===== src/rtl/lb_pkg.sv =====
//------------------------------------------------------------------------------
// lb_pkg : shared lane-vector types and constants for the input vector FIFO
// Revision: 1.0
//------------------------------------------------------------------------------
`default_nettype none

package lb_pkg;
   localparam int LB_N          = 8;
   localparam int LB_DATA_WIDTH = 32;
   localparam int DROP_CNT_W    = 16;

   typedef logic [LB_DATA_WIDTH-1:0] lane_vec_t [LB_N];

   function automatic logic [DROP_CNT_W-1:0] sat_inc(input logic [DROP_CNT_W-1:0] v);
      return (&v) ? v : v + 1'b1;
   endfunction
endpackage

`default_nettype wire


===== src/rtl/fifo_ctrl.sv =====
//------------------------------------------------------------------------------
// fifo_ctrl : pointers, occupancy, handshake flags and drop accounting
// Revision: 1.0
//------------------------------------------------------------------------------
`default_nettype none

module fifo_ctrl
   import lb_pkg::*;
#(
   parameter  int DEPTH    = 4,
   parameter  int AF_LEVEL = DEPTH - 1,
   localparam int PW       = $clog2(DEPTH),
   localparam int CW       = $clog2(DEPTH + 1)
) (
   input  logic                  clk,
   input  logic                  resetn,
   input  logic                  valid_in,
   input  logic                  next_in,
   input  logic                  clear_in,
   output logic                  wr_en,
   output logic [PW-1:0]         head,
   output logic [PW-1:0]         tail,
   output logic [CW-1:0]         count,
   output logic                  ready,
   output logic                  valid,
   output logic                  almost_full,
   output logic                  overflow,
   output logic [DROP_CNT_W-1:0] drop_count
);

   logic full;
   logic empty;
   logic push;
   logic pop;
   logic drop;

   assign full  = (count == CW'(DEPTH));
   assign empty = (count == '0);
   // Fullness is judged before the edge, so a same-edge pop never frees room for a push.
   assign push  = valid_in & ~full;
   assign pop   = next_in & ~empty;
   assign drop  = valid_in & full;

   assign wr_en       = push & ~clear_in;
   assign ready       = ~full;
   assign valid       = ~empty;
   assign almost_full = (int'(count) >= AF_LEVEL);

   always_ff @(posedge clk or negedge resetn) begin
      if (!resetn) begin
         head       <= '0;
         tail       <= '0;
         count      <= '0;
         overflow   <= 1'b0;
         drop_count <= '0;
      end else if (clear_in) begin
         head       <= '0;
         tail       <= '0;
         count      <= '0;
         overflow   <= 1'b0;
         drop_count <= '0;
      end else begin
         if (push) head <= head + 1'b1;
         if (pop)  tail <= tail + 1'b1;
         count <= count + CW'(push) - CW'(pop);
         if (drop) begin
            overflow   <= 1'b1;
            drop_count <= sat_inc(drop_count);
         end
      end
   end

endmodule

`default_nettype wire


===== src/rtl/input_vector_fifo.sv =====
//------------------------------------------------------------------------------
// input_vector_fifo : show-ahead FIFO of N-lane vectors with eof tags
// Revision: 1.0
//------------------------------------------------------------------------------
`default_nettype none

module input_vector_fifo
   import lb_pkg::*;
#(
   parameter int N          = LB_N,
   parameter int DATA_WIDTH = LB_DATA_WIDTH,
   parameter int IB_DEPTH   = 4,
   parameter int AF_LEVEL   = IB_DEPTH - 1
) (
   input  logic                          clk,
   input  logic                          resetn,
   input  logic                          valid_in,
   input  logic                          eof_in,
   input  logic [DATA_WIDTH-1:0]         vector_in [N],
   output logic                          ready_out,
   input  logic                          next_in,
   input  logic                          clear_in,
   output logic                          valid_out,
   output logic                          eof_out,
   output logic [DATA_WIDTH-1:0]         vector_out [N],
   output logic [$clog2(IB_DEPTH+1)-1:0] count_out,
   output logic                          almost_full,
   output logic                          overflow,
   output logic [DROP_CNT_W-1:0]         drop_count
);

   localparam int PW = $clog2(IB_DEPTH);

   logic                  wr_en;
   logic [PW-1:0]         head;
   logic [PW-1:0]         tail;
   logic [DATA_WIDTH-1:0] mem     [IB_DEPTH][N];
   logic                  eof_mem [IB_DEPTH];

   fifo_ctrl #(
      .DEPTH    (IB_DEPTH),
      .AF_LEVEL (AF_LEVEL)
   ) u_ctrl (
      .clk         (clk),
      .resetn      (resetn),
      .valid_in    (valid_in),
      .next_in     (next_in),
      .clear_in    (clear_in),
      .wr_en       (wr_en),
      .head        (head),
      .tail        (tail),
      .count       (count_out),
      .ready       (ready_out),
      .valid       (valid_out),
      .almost_full (almost_full),
      .overflow    (overflow),
      .drop_count  (drop_count)
   );

   // Payload storage carries no reset; validity is tracked by the control state alone.
   always_ff @(posedge clk) begin
      if (wr_en) begin
         for (int i = 0; i < N; i++) mem[head][i] <= vector_in[i];
         eof_mem[head] <= eof_in;
      end
   end

   assign eof_out = eof_mem[tail];

   for (genvar g = 0; g < N; g++) begin : g_lane
      assign vector_out[g] = mem[tail][g];
   end

endmodule

`default_nettype wire


===== config.mk =====
export PLATFORM = ihp-sg13g2
export DESIGN_NAME = input_vector_fifo
export DESIGN_NICKNAME = d
export VERILOG_FILES = /design/src/rtl/lb_pkg.sv /design/src/rtl/fifo_ctrl.sv /design/src/rtl/input_vector_fifo.sv
export SDC_FILE = /design/constraint.sdc
export NUM_CORES = 1
export LEC_CHECK = 0
export ABC_AREA = 1
export BUFFER_PORTS_ARGS = -buffer_cell sg13g2_buf_2
export CORE_MARGIN = 25
export CORE_UTILIZATION = 60
export CTS_CLUSTER_DIAMETER = 150
export DETAILED_ROUTE_END_ITERATION = 12
export GPL_TIMING_DRIVEN = 0
export PLACE_DENSITY = 0.94
export SKIP_LAST_GASP = 1
export SYNTH_ARGS = -nofsm -noshare
export SYNTH_HDL_FRONTEND = slang
export SYNTH_SLANG_ARGS = --single-unit

===== constraint.sdc =====
create_clock -name clk -period 3.5 [get_ports clk]
set_input_delay 0.175 -clock clk [delete_from_list [all_inputs] [get_ports clk]]
set_output_delay 0.175 -clock clk [all_outputs]
set_load 0.05 [all_outputs]

==> results of run 1 <==
==> cells in the final DEF, fill, tap and decap left out, drive strengths merged <==
master / netlist / routed
nand4: 5 / 5
tiehi: 1 / 1028
nor4: 2 / 2
dlygate4sd3: 0 / 232
dfrbpq: 1052 / 1052
and2: 1 / 1
antennanp: 0 / 3
a22oi: 257 / 257
o21ai: 1030 / 1030
a21o: 1 / 1
inv: 285 / 286
nand3: 21 / 21
buf: 415 / 1540
nor2b: 1 / 1
nor2: 27 / 27
nand2: 1586 / 1586
a21oi: 520 / 520
nor3: 18 / 18
==> cell families (layout without fill, tap and decap cells) <==
family | Yosys count | count (layout) | synth area share, %
DFF | 1052 | 1052 | 60.4
buffers and inverters | 700 | 2058 | 5.50
and+or+nand+nor | 1661 | 1661 | 14.4
AOI/OAI and AO/OA | 1808 | 1808 | 19.8
other | 1 | 1031 | 0.00850
==> worst min-delay path: stages <==
cell,delay [ns]
buf_2,0.08
inv_1,0.09
o21ai_1,0.08
==> state kept, by name (all words and copies together), names as in the netlist <==
register,flops
u_ctrl.drop_count,16
mem,1024
u_ctrl.overflow,1
eof_mem,4
u_ctrl.head,2
u_ctrl.count,3
u_ctrl.tail,2
==> worst min-delay path by stage <==
stage / start / endpoint / slack [ns] / cells past startpoint
2_1_floorplan: resetn / u_ctrl.count[0]$_DFF_PN0_ / 0.27 / 0
3_3_place_gp: mem[2][132]$_DFFE_PP_ / mem[2][132]$_DFFE_PP_ / 0.28 / 2
3_5_place_dp: mem[0][40]$_DFFE_PP_ / mem[0][40]$_DFFE_PP_ / 0.28 / 2
6_report: vector_in[128] / mem[2][128]$_DFFE_PP_ / 0.07 / 3
4_1_cts: vector_in[78] / mem[2][78]$_DFFE_PP_ / 0.0001 / 3
5_1_grt: vector_in[78] / mem[2][78]$_DFFE_PP_ / 0.0002 / 3
==> power by group through the flow <==
| stage | Combinational (W) | Sequential [W] | Clock [W] |
|---|---|---|---|
| CTS | 0.00617 | 0.0213 | 0.0115 |
| global placement | 0.00532 | 0.0211 | 0 |
| floorplan | 0.00380 | 0.0209 | 0 |
| detailed placement | 0.00570 | 0.0212 | 0 |
| finish | 0.00660 | 0.0215 | 0.0119 |
| global route | 0.00696 | 0.0216 | 0.0122 |
==> metal layers <==
metal / share of wire (%) / GRT usage (%)
Metal2: 41 / 51.1
Metal3: 37 / 27.9
Metal4: 20 / 7.60
Metal5: 1.4 / 0.485
==> per-stage QoR <==
step | setup WS, ns | utilization (%) | area, um^2 | hold WS, ns
after floorplan | 1.69 | - | 92800 | 0.268
after global placement | 1.29 | 69.4 | 97700 | 0.276
after detailed placement | 0.987 | 71.5 | 101000 | 0.281
after CTS | 0.334 | 80.1 | 113000 | 0.000106
after global routing | 0.194 | 80.1 | 113000 | 0.000236
final | 0.370 | 80.1 | 113000 | 0.0668
==> area by class of cell <==
class                   instances  area share (%)
flip-flops and latches       1052            45.7
clock buffers                 185            7.44
multi-input cells            3469            25.8
diodes                          3          0.0145
plain buffers                 415            2.78
inverters                     285            1.38
repair buffers               1172            10.3
tie cells                    1028            6.61
clock inverters                 1         0.00965
==> impl_metrics.yaml, run 1 <==
global_route:
  grt_pass1_wl_mm: 438
  grt.overflow.total: 0
  grt_usage_pct: 21.0
  antenna_found_initial: 4
  grt_pass1_vias: 50806
  grt_max_degree: 17
sta:
  setup_viol: 0
  post-route-min-period_ns: 3.13
  relSlewSlack_pct: 82.5
  max_freq_mhz: 319
  drv_fanout: 1
  grt_setup_unrepaired: "false"
  tns_ns: 0
  finClkSkew_ns: 0.0158
  slew_viol_final: 0
  hold_violations: 0
  tightestPinTransition_ns: 0.439
  period_share_pct: 89.4
pwr:
  swShare_pct: 25.6
  p_comb_share_pct: 16.5
  power_frac_clock_pct: 29.9
  p_per_area_nw_per_um2: 355
  seqPwrFrac_pct: 53.6
  p_switching_w: 0.0102
  total_power_w: 0.0400
  irDropWorstVdd_v: 0.0133
  p_int_w: 0.0298
  p_leak_nw: 2830
routing:
  wl_metal2_mm: 128
  drt-pass1-iter-count: 5
  drt_wl_total_mm: 309
  wl_metal4_mm: 61.4
  drc: 0
  drt-wirelength-per-cell_um: 40.6
  postRouteAntennaNets: 0
  first_iter_violations: 7458
  num_vias: 55154
  wl_metal3_mm: 115
  viasPerCell: 7.25
logic_synthesis:
  synth.area.top_cells: "dfrbpq_1 (60%), nand2_1 (13%), o21ai_1 (11%)"
  yosysTopAreaCell: "dfrbpq_1"
  synth_most_common_cell: "nand2_1"
  synth_top_area_share_pct: 60.4
  yosysWarnings: 1
  synthFlopType: "dfrbpq_1"
  syn_inst: 5222
  synth_area_per_cell_um2: 16.3
  synth_area_um2: 85400
  yosys-top-cells-count: "nand2_1 (1563), dfrbpq_1 (1052), o21ai_1 (1030), a21oi_1 (520), buf_1 (403)"
  ys_seq_elements: 1052
  netlist-cell-type-count: 22
  seq_area_frac_synth_pct: 60.4
setup_path:
  cp_max_fo: 8
  cp-start-kind: "flop"
  cp_common_cell: "buf_1"
  timing.rr.start: "u_ctrl.count[0]$_DFF_PN0_"
  cp-endpoint: "vector_out[23]"
  critPathCaptureType: "output pin"
  arrival_ns: 2.95
  critical_path.startpoint: "u_ctrl.tail[0]$_DFFE_PN0P_"
  r2r-end: "mem[0][194]$_DFFE_PP_"
  cp_num_cells: 11
  critPathTopFamily: "buffers and inverters"
  critical-path-max-stage-delay_ns: 0.35
  rrSetupSlack_ns: 0.63
  path_class: "reg2out"
  crit_buf_inv: 9
  worst_r2r_path_depth: 13
  cp.required_ns: 3.32
  crit_chain: "buf_1 > inv_1 > buf_1 > buf_1 > buf_1 > buf_1 > buf_1 > buf_1 > nand2_1 > a22oi_1 > buf_2"
  crit_slowest_cell: "buf_1"
cells_and_area:
  fillers: 4363
  layout.nets: 7866
  ff_latch_area_um2: 51500
  drive_gt1_share_pct: 10.1
  instances_no_fill: 7610
  areaGrowthSynthToFinish_pct: 32.2
  multi_input_area_um2: 29100
outcome:
  status: "finished, violations left"
  violations: "fanout limit"
floorplanning:
  dieArea_um2: 183000
  start_util_pct: 60.6
  num_tap_cells: 0
  die_h_um: 427
  rows: 99
  core_um2: 141000
  pin_count: 542
  fp.dieW_um: 427
clocking:
  cts_setup_buffers: 0
  cts_made_buffers: 181
  cts_buffer_depth: 4
  h-tree-depth: 5
  cts_root_buffer: "buf_16"
  cts_hold_buf: 232
  insertion_delay_ns: 0.42
  cts_resized: 0
  tritoncts: "done"
  cts_sinks: 1052
  clk_pin_slew_ns: 0.02
flow_run:
  maxCapViolCount: 0
placed_design:
  hpwl_mm: 182
  place_inst: 7189
  io_buffers: 541
  gp_congestion: 0.588
worst_hold_path:
  hold_path_class: "in2reg"
Power figures use the tool's default switching activity.
==> inputs of run 2 (changes only) <==
--- a/config.mk
+++ b/config.mk
@@ -5,14 +5,13 @@
 export SDC_FILE = /design/constraint.sdc
 export NUM_CORES = 1
 export LEC_CHECK = 0
-export ABC_AREA = 1
 export BUFFER_PORTS_ARGS = -buffer_cell sg13g2_buf_2
 export CORE_MARGIN = 25
 export CORE_UTILIZATION = 60
 export CTS_CLUSTER_DIAMETER = 150
 export DETAILED_ROUTE_END_ITERATION = 12
 export GPL_TIMING_DRIVEN = 0
-export PLACE_DENSITY = 0.94
+export PLACE_DENSITY = 0.95
 export SKIP_LAST_GASP = 1
 export SYNTH_ARGS = -nofsm -noshare
 export SYNTH_HDL_FRONTEND = slang
==> impl_metrics.yaml, run 2 <==
cells_and_area:
  largest_reg_flops: 1024
  num_antenna_cells: 0
  top_regs: "mem x1024, u_ctrl.drop_count x16, eof_mem x4"
  final_common_cell: "dfrbpq_1"
  final_cell_area_um2: 110000
  most-common-layout-cells: "dfrbpq_1 (1052), mux2_1 (1039), tiehi (1028), buf_2 (555), dlygate4sd3_1 (258)"
  top_register: "mem"
  layout.nets: 5095
  areaGrowthSynthToFinish_pct: 31.0
  final_util_pct: 79.7
  drive_gt1_share_pct: 17.8
setup_path:
  crit_chain: "buf_1 > buf_1 > buf_2 > buf_1 > buf_1 > buf_1 > mux4_1 > buf_2"
  cp_max_fo: 8
  critPathCaptureType: "output pin"
  path_class: "reg2out"
  crit_slowest_cell: "buf_1"
  critical-path-max-stage-delay_ns: 0.31
  rrSetupSlack_ns: 0.99
  cp_common_cell: "buf_1"
  timing.rr.start: "u_ctrl.count[0]$_DFF_PN0_"
  crit_buf_inv: 7
  worst_r2r_path_depth: 13
  arrival_ns: 2.43
  cp-start-kind: "flop"
  critPathTopFamily: "buffers and inverters"
  cp.required_ns: 3.32
  r2r-end: "mem[2][226]$_DFFE_PP_"
sta:
  period_share_pct: 74.4
  finClkSkew_ns: 0.0170
  post-route-min-period_ns: 2.61
  worst_slack_ns: 0.895
  slew_viol_final: 0
  setup_viol: 0
  holdWs_ns: 0.124
  tightestPinTransition_ns: 0.569
  grt_setup_unrepaired: "false"
  hold_violations: 0
  max_freq_mhz: 384
  relSlewSlack_pct: 77.3
  drv_fanout: 1
  tns_ns: 0
routing:
  drt-wirelength-per-cell_um: 45.6
  wl_metal2_mm: 121
  wl_metal3_mm: 85.2
  first_iter_violations: 2721
  drc: 0
  drt_wl_total_mm: 220
  num_vias: 32424
  drt-pass1-iter-count: 5
  wl_metal4_mm: 14.1
  viasPerCell: 6.70
  postRouteAntennaNets: 0
floorplanning:
  fp.dieW_um: 425
  pin_count: 542
  rows: 98
  core_um2: 139000
  dieArea_um2: 181000
  start_util_pct: 60.8
  num_tap_cells: 0
  die_h_um: 425
logic_synthesis:
  synthFlopType: "dfrbpq_1"
  yosysWarnings: 1
  synth_top_area_share_pct: 61.1
  yosysTopAreaCell: "dfrbpq_1"
  yosys-top-cells-count: "dfrbpq_1 (1052), mux2_1 (1039), mux4_1 (257), buf_8 (81), buf_1 (65)"
  netlist-cell-type-count: 30
  syn_inst: 2662
  seq_area_frac_synth_pct: 61.1
  synth_area_per_cell_um2: 31.7
  synth_area_um2: 84300
  ys_seq_elements: 1052
  synth_most_common_cell: "dfrbpq_1"
  synth.area.top_cells: "dfrbpq_1 (61%), mux2_1 (22%), mux4_1 (12%)"
global_route:
  grt_use_metal2_pct: 40.9
  grt_pass1_vias: 33247
  top_usage_layer: "Metal2"
  antenna_found_initial: 1
  grtUsagemetal3_pct: 21.0
  grt.overflow.total: 0
  grt_max_degree: 17
  grt_pass1_wl_mm: 311
  grt_usage_pct: 15.3
  globalRoutemetal4Util_pct: 1.32
clocking:
  clk_pin_slew_ns: 0.03
  cts_buffer_depth: 4
  cts_made_buffers: 181
  insertion_delay_ns: 0.41
  tritoncts: "done"
  cts_resized: 0
  cts_sinks: 1052
  cts_root_buffer: "buf_16"
  h-tree-depth: 5
placed_design:
  hpwl_mm: 135
  gp_congestion: 0.596
  io_buffers: 538
  dp_slack_ns: 1.05
  placed_area_um2: 97900
pwr:
  irDropWorstVdd_v: 0.00995
  p_per_area_nw_per_um2: 364
  p_leak_nw: 2920
outcome:
  status: "finished, violations left"
  violations: "fanout limit"
flow_run:
  maxCapViolCount: 0
worst_hold_path:
  hold_path_class: "in2async"
## run 2: per-layer routing
metal / share of wire, % / vias up
Metal5: 0.15 / -
Metal4: 6.4 / 33
Metal1: - / 14474
Metal2: 55 / 16357
Metal3: 39 / 1560
## run 2: final cells by class
cell class                      count  area (um^2)
Clock inverter                      1         10.9
Multi-Input combinational cell   1400        29700
Tie cell                         1028         7460
Buffer                            200         3070
Timing Repair Buffer              961        10300
Clock buffer                      185         8390
Sequential cell                  1052        51500
Inverter                            9         49.0
Fill cell                        3984        28200
## run 2: timing repair
action,CTS,global route
endpoints found under the hold margin,1029,0
hold buffers,258,0
setup buffers,0,0
## run 2: cells by family (layout without fill, tap and decap cells)
group / Yosys count / after routing / share of synthesized area (%)
muxes: 1296 / 1296 / 34.0
DFF: 1052 / 1052 / 61.1
and+or+nand+nor: 76 / 76 / 0.863
xor gates and xnor gates: 3 / 3 / 0.0516
buffers and inverters: 209 / 1356 / 3.70
other: 1 / 1028 / 0.00861
AOI/OAI and AO/OA: 25 / 25 / 0.286
## run 2: how the worst max path moves through the flow
stage | from | depth (start not counted) | end | slack [ns]
CTS | u_ctrl.tail[1]$_DFFE_PN0P_ | 8 | vector_out[254] | 0.86
floorplan | u_ctrl.count[0]$_DFF_PN0_ | 11 | mem[0][119]$_DFFE_PP_ | 1.97
global placement | u_ctrl.tail[0]$_DFFE_PN0P_ | 5 | vector_out[240] | 1.55
detailed placement | u_ctrl.count[0]$_DFF_PN0_ | 14 | mem[0][221]$_DFFE_PP_ | 1.05
finish | u_ctrl.tail[1]$_DFFE_PN0P_ | 8 | vector_out[236] | 0.89
global route | u_ctrl.tail[1]$_DFFE_PN0P_ | 8 | vector_out[236] | 0.71
## run 2: power by group
group / switching (W) / internal (W) / total [W]
sequential: 0.00142 / 0.0205 / 0.0219
combinational: 0.00351 / 0.00314 / 0.00664
clock: 0.00394 / 0.00770 / 0.0116
total: 0.00887 / 0.0313 / 0.0402
## run 2: per-stage QoR
| step | total power (W) | instances |
|---|---|---|
| 6_report | 0.0402 | 4836 |
| 5_1_grt | 0.0410 | 4836 |
| 4_1_cts | 0.0395 | 4836 |
| 3_5_place_dp | 0.0277 | 4392 |
| 3_3_place_gp | 0.0274 | 4227 |
| 2_1_floorplan | 0.0258 | 3689 |
==> inputs of run 3 (changes only) <==
--- a/config.mk
+++ b/config.mk
@@ -5,13 +5,14 @@
 export SDC_FILE = /design/constraint.sdc
 export NUM_CORES = 1
 export LEC_CHECK = 0
+export ABC_AREA = 1
 export BUFFER_PORTS_ARGS = -buffer_cell sg13g2_buf_2
 export CORE_MARGIN = 25
-export CORE_UTILIZATION = 60
+export CORE_UTILIZATION = 58
 export CTS_CLUSTER_DIAMETER = 150
 export DETAILED_ROUTE_END_ITERATION = 12
 export GPL_TIMING_DRIVEN = 0
-export PLACE_DENSITY = 0.95
+export PLACE_DENSITY = 0.92
 export SKIP_LAST_GASP = 1
 export SYNTH_ARGS = -nofsm -noshare
 export SYNTH_HDL_FRONTEND = slang
==> constraint.sdc (replaced) <==
create_clock -name clk -period 2.6 [get_ports clk]
set_input_delay 0.13 -clock clk [delete_from_list [all_inputs] [get_ports clk]]
set_output_delay 0.13 -clock clk [all_outputs]
set_load 0.05 [all_outputs]
==> impl_metrics.yaml, run 3 (synthesis results as in run 1) <==
cells_and_area:
  layout.nets: 7894
  most-common-layout-cells: "nand2_1 (1562), dfrbpq_1 (1052), o21ai_1 (1030), tiehi (1028), buf_1 (745)"
  top_regs: "mem x1024, u_ctrl.drop_count x16, eof_mem x4"
  largest_reg_flops: 1024
  top_register: "mem"
  instances_no_fill: 7636
  drive_gt1_share_pct: 10.8
  ff_latch_area_um2: 51500
  final_common_cell: "nand2_1"
  areaGrowthSynthToFinish_pct: 32.9
  fillers: 4984
  final_cell_area_um2: 113000
  multi_input_area_um2: 29100
setup_path:
  cp_max_fo: 8
  cp-start-kind: "flop"
  crit_slowest_cell: "buf_1"
  critPathTopFamily: "buffers and inverters"
  crit_buf_inv: 9
  cp_common_cell: "buf_1"
  arrival_ns: 2.80
  cp.required_ns: 2.87
  path_class: "reg2reg"
  critPathCaptureType: "flop"
  crit_chain: "buf_1 > nand2_1 > nand2_2 > inv_1 > nand4_1 > buf_1 > buf_1 > buf_2 > buf_2 > buf_1 > buf_1 > buf_2 > o21ai_1"
  critical-path-max-stage-delay_ns: 0.26
  rrSetupSlack_ns: 0.06
routing:
  drt_wl_total_mm: 293
  wl_metal4_mm: 51.4
  wl_metal3_mm: 112
  viasPerCell: 6.94
  wl_metal2_mm: 127
  num_vias: 53011
  drc: 0
  postRouteAntennaNets: 0
  drt-pass1-iter-count: 6
  first_iter_violations: 6399
  drt-wirelength-per-cell_um: 38.4
placed_design:
  dp_slack_ns: 0.117
  gp_congestion: 0.587
  io_buffers: 541
  hpwl_mm: 181
  placed_area_um2: 101000
  place_inst: 7189
sta:
  relSlewSlack_pct: 83.6
  period_share_pct: 97.5
  finClkSkew_ns: 0.0243
  max_freq_mhz: 394
  post-route-min-period_ns: 2.54
  slew_viol_final: 0
  tightestPinTransition_ns: 0.411
  hold_violations: 0
  drv_fanout: 1
  setup_viol: 0
  worst_slack_ns: 0.0638
  tns_ns: 0
clocking:
  cts_buffer_depth: 4
  h-tree-depth: 5
  cts_sinks: 1052
  cts_setup_buffers: 0
  cts_root_buffer: "buf_16"
  tritoncts: "done"
  cts_made_buffers: 181
  clk_pin_slew_ns: 0.03
  insertion_delay_ns: 0.43
pwr:
  p_comb_share_pct: 16.4
  p_per_area_nw_per_um2: 470
  irDropWorstVdd_v: 0.0166
  p_int_w: 0.0401
  seqPwrFrac_pct: 53.9
  power_frac_clock_pct: 29.7
  p_switching_w: 0.0132
  swShare_pct: 24.8
  p_leak_nw: 3100
global_route:
  grt_usage_pct: 19.3
  grt.overflow.total: 0
  grt_pass1_vias: 50023
  antenna_found_initial: 4
  grt_pass1_wl_mm: 419
  grt_max_degree: 17
floorplanning:
  pin_count: 542
  die_h_um: 434
  dieArea_um2: 188000
  core_um2: 146000
  num_tap_cells: 0
  rows: 101
  start_util_pct: 58.4
  fp.dieW_um: 434
outcome:
  violations: "fanout limit"
  status: "finished, violations left"
worst_hold_path:
  hold_path_class: "reg2reg"
flow_run:
  maxCapViolCount: 0
## run 3: tightest hold or removal path, delay by kind of cell (launching register included)
family             cells  cell delay (ns)
DFF                    1             0.17
AOI/OAI and AO/OA      1             0.04
and+or+nand+nor        1             0.04
## run 3: through the flow
stage	utilization, %	power, W	hold WS (ns)
after floorplan	-	0.0333	0.227
after global routing	77.6	0.0545	0.181
after detailed placement	68.8	0.0362	0.281
final	77.6	0.0534	0.287
after global placement	66.8	0.0356	0.277
after CTS	77.5	0.0522	0.000636
## run 3: per-layer routing
metal | vias to the layer above | track usage (%) | share of wire (%)
Metal2 | 24800 | 47.0 | 43
Metal5 | - | 0.358 | 1.1
Metal4 | 293 | 5.99 | 18
Metal1 | 22185 | - | -
Metal3 | 5733 | 26.4 | 38
## run 3: timing repair
action,4_1_cts,5_1_grt
pin swaps,0,3
hold buffers,260,1
gates resized for setup,15,51
setup endpoints to repair,225,355
hold endpoints to repair,1017,1
## run 3: cell type report
| type | instances | area share [%] |
|---|---|---|
| flip-flops and latches | 1052 | 45.4 |
| multi-input cells | 3469 | 25.7 |
| repair buffers | 1201 | 10.8 |
| clock buffers | 185 | 7.40 |
| tie cells | 1028 | 6.58 |
| plain buffers | 414 | 2.77 |
| inverters | 285 | 1.38 |
| clock inverters | 1 | 0.00960 |
| diodes | 1 | 0.00480 |
## run 3: final timing paths
check,startpoint,to,cells past startpoint
max in group asynchronous,resetn,u_ctrl.drop_count[7]$_DFFE_PN0P_,5
max,u_ctrl.count[2]$_DFF_PN0_,mem[0][213]$_DFFE_PP_,13
min,mem[0][150]$_DFFE_PP_,mem[0][150]$_DFFE_PP_,2
min in group asynchronous,resetn,u_ctrl.tail[1]$_DFFE_PN0P_,2
min reg2reg,mem[0][150]$_DFFE_PP_,mem[0][150]$_DFFE_PP_,2
max reg2reg,u_ctrl.count[2]$_DFF_PN0_,mem[0][213]$_DFFE_PP_,13
## run 3: power groups by stage
stage / logic, W / clock network, W / registers (W)
after global placement: 0.00717 / 0 / 0.0284
after CTS: 0.00819 / 0.0154 / 0.0285
after floorplan: 0.00512 / 0 / 0.0282
final: 0.00874 / 0.0159 / 0.0288
after global routing: 0.00929 / 0.0163 / 0.0289
after detailed placement: 0.00767 / 0 / 0.0286
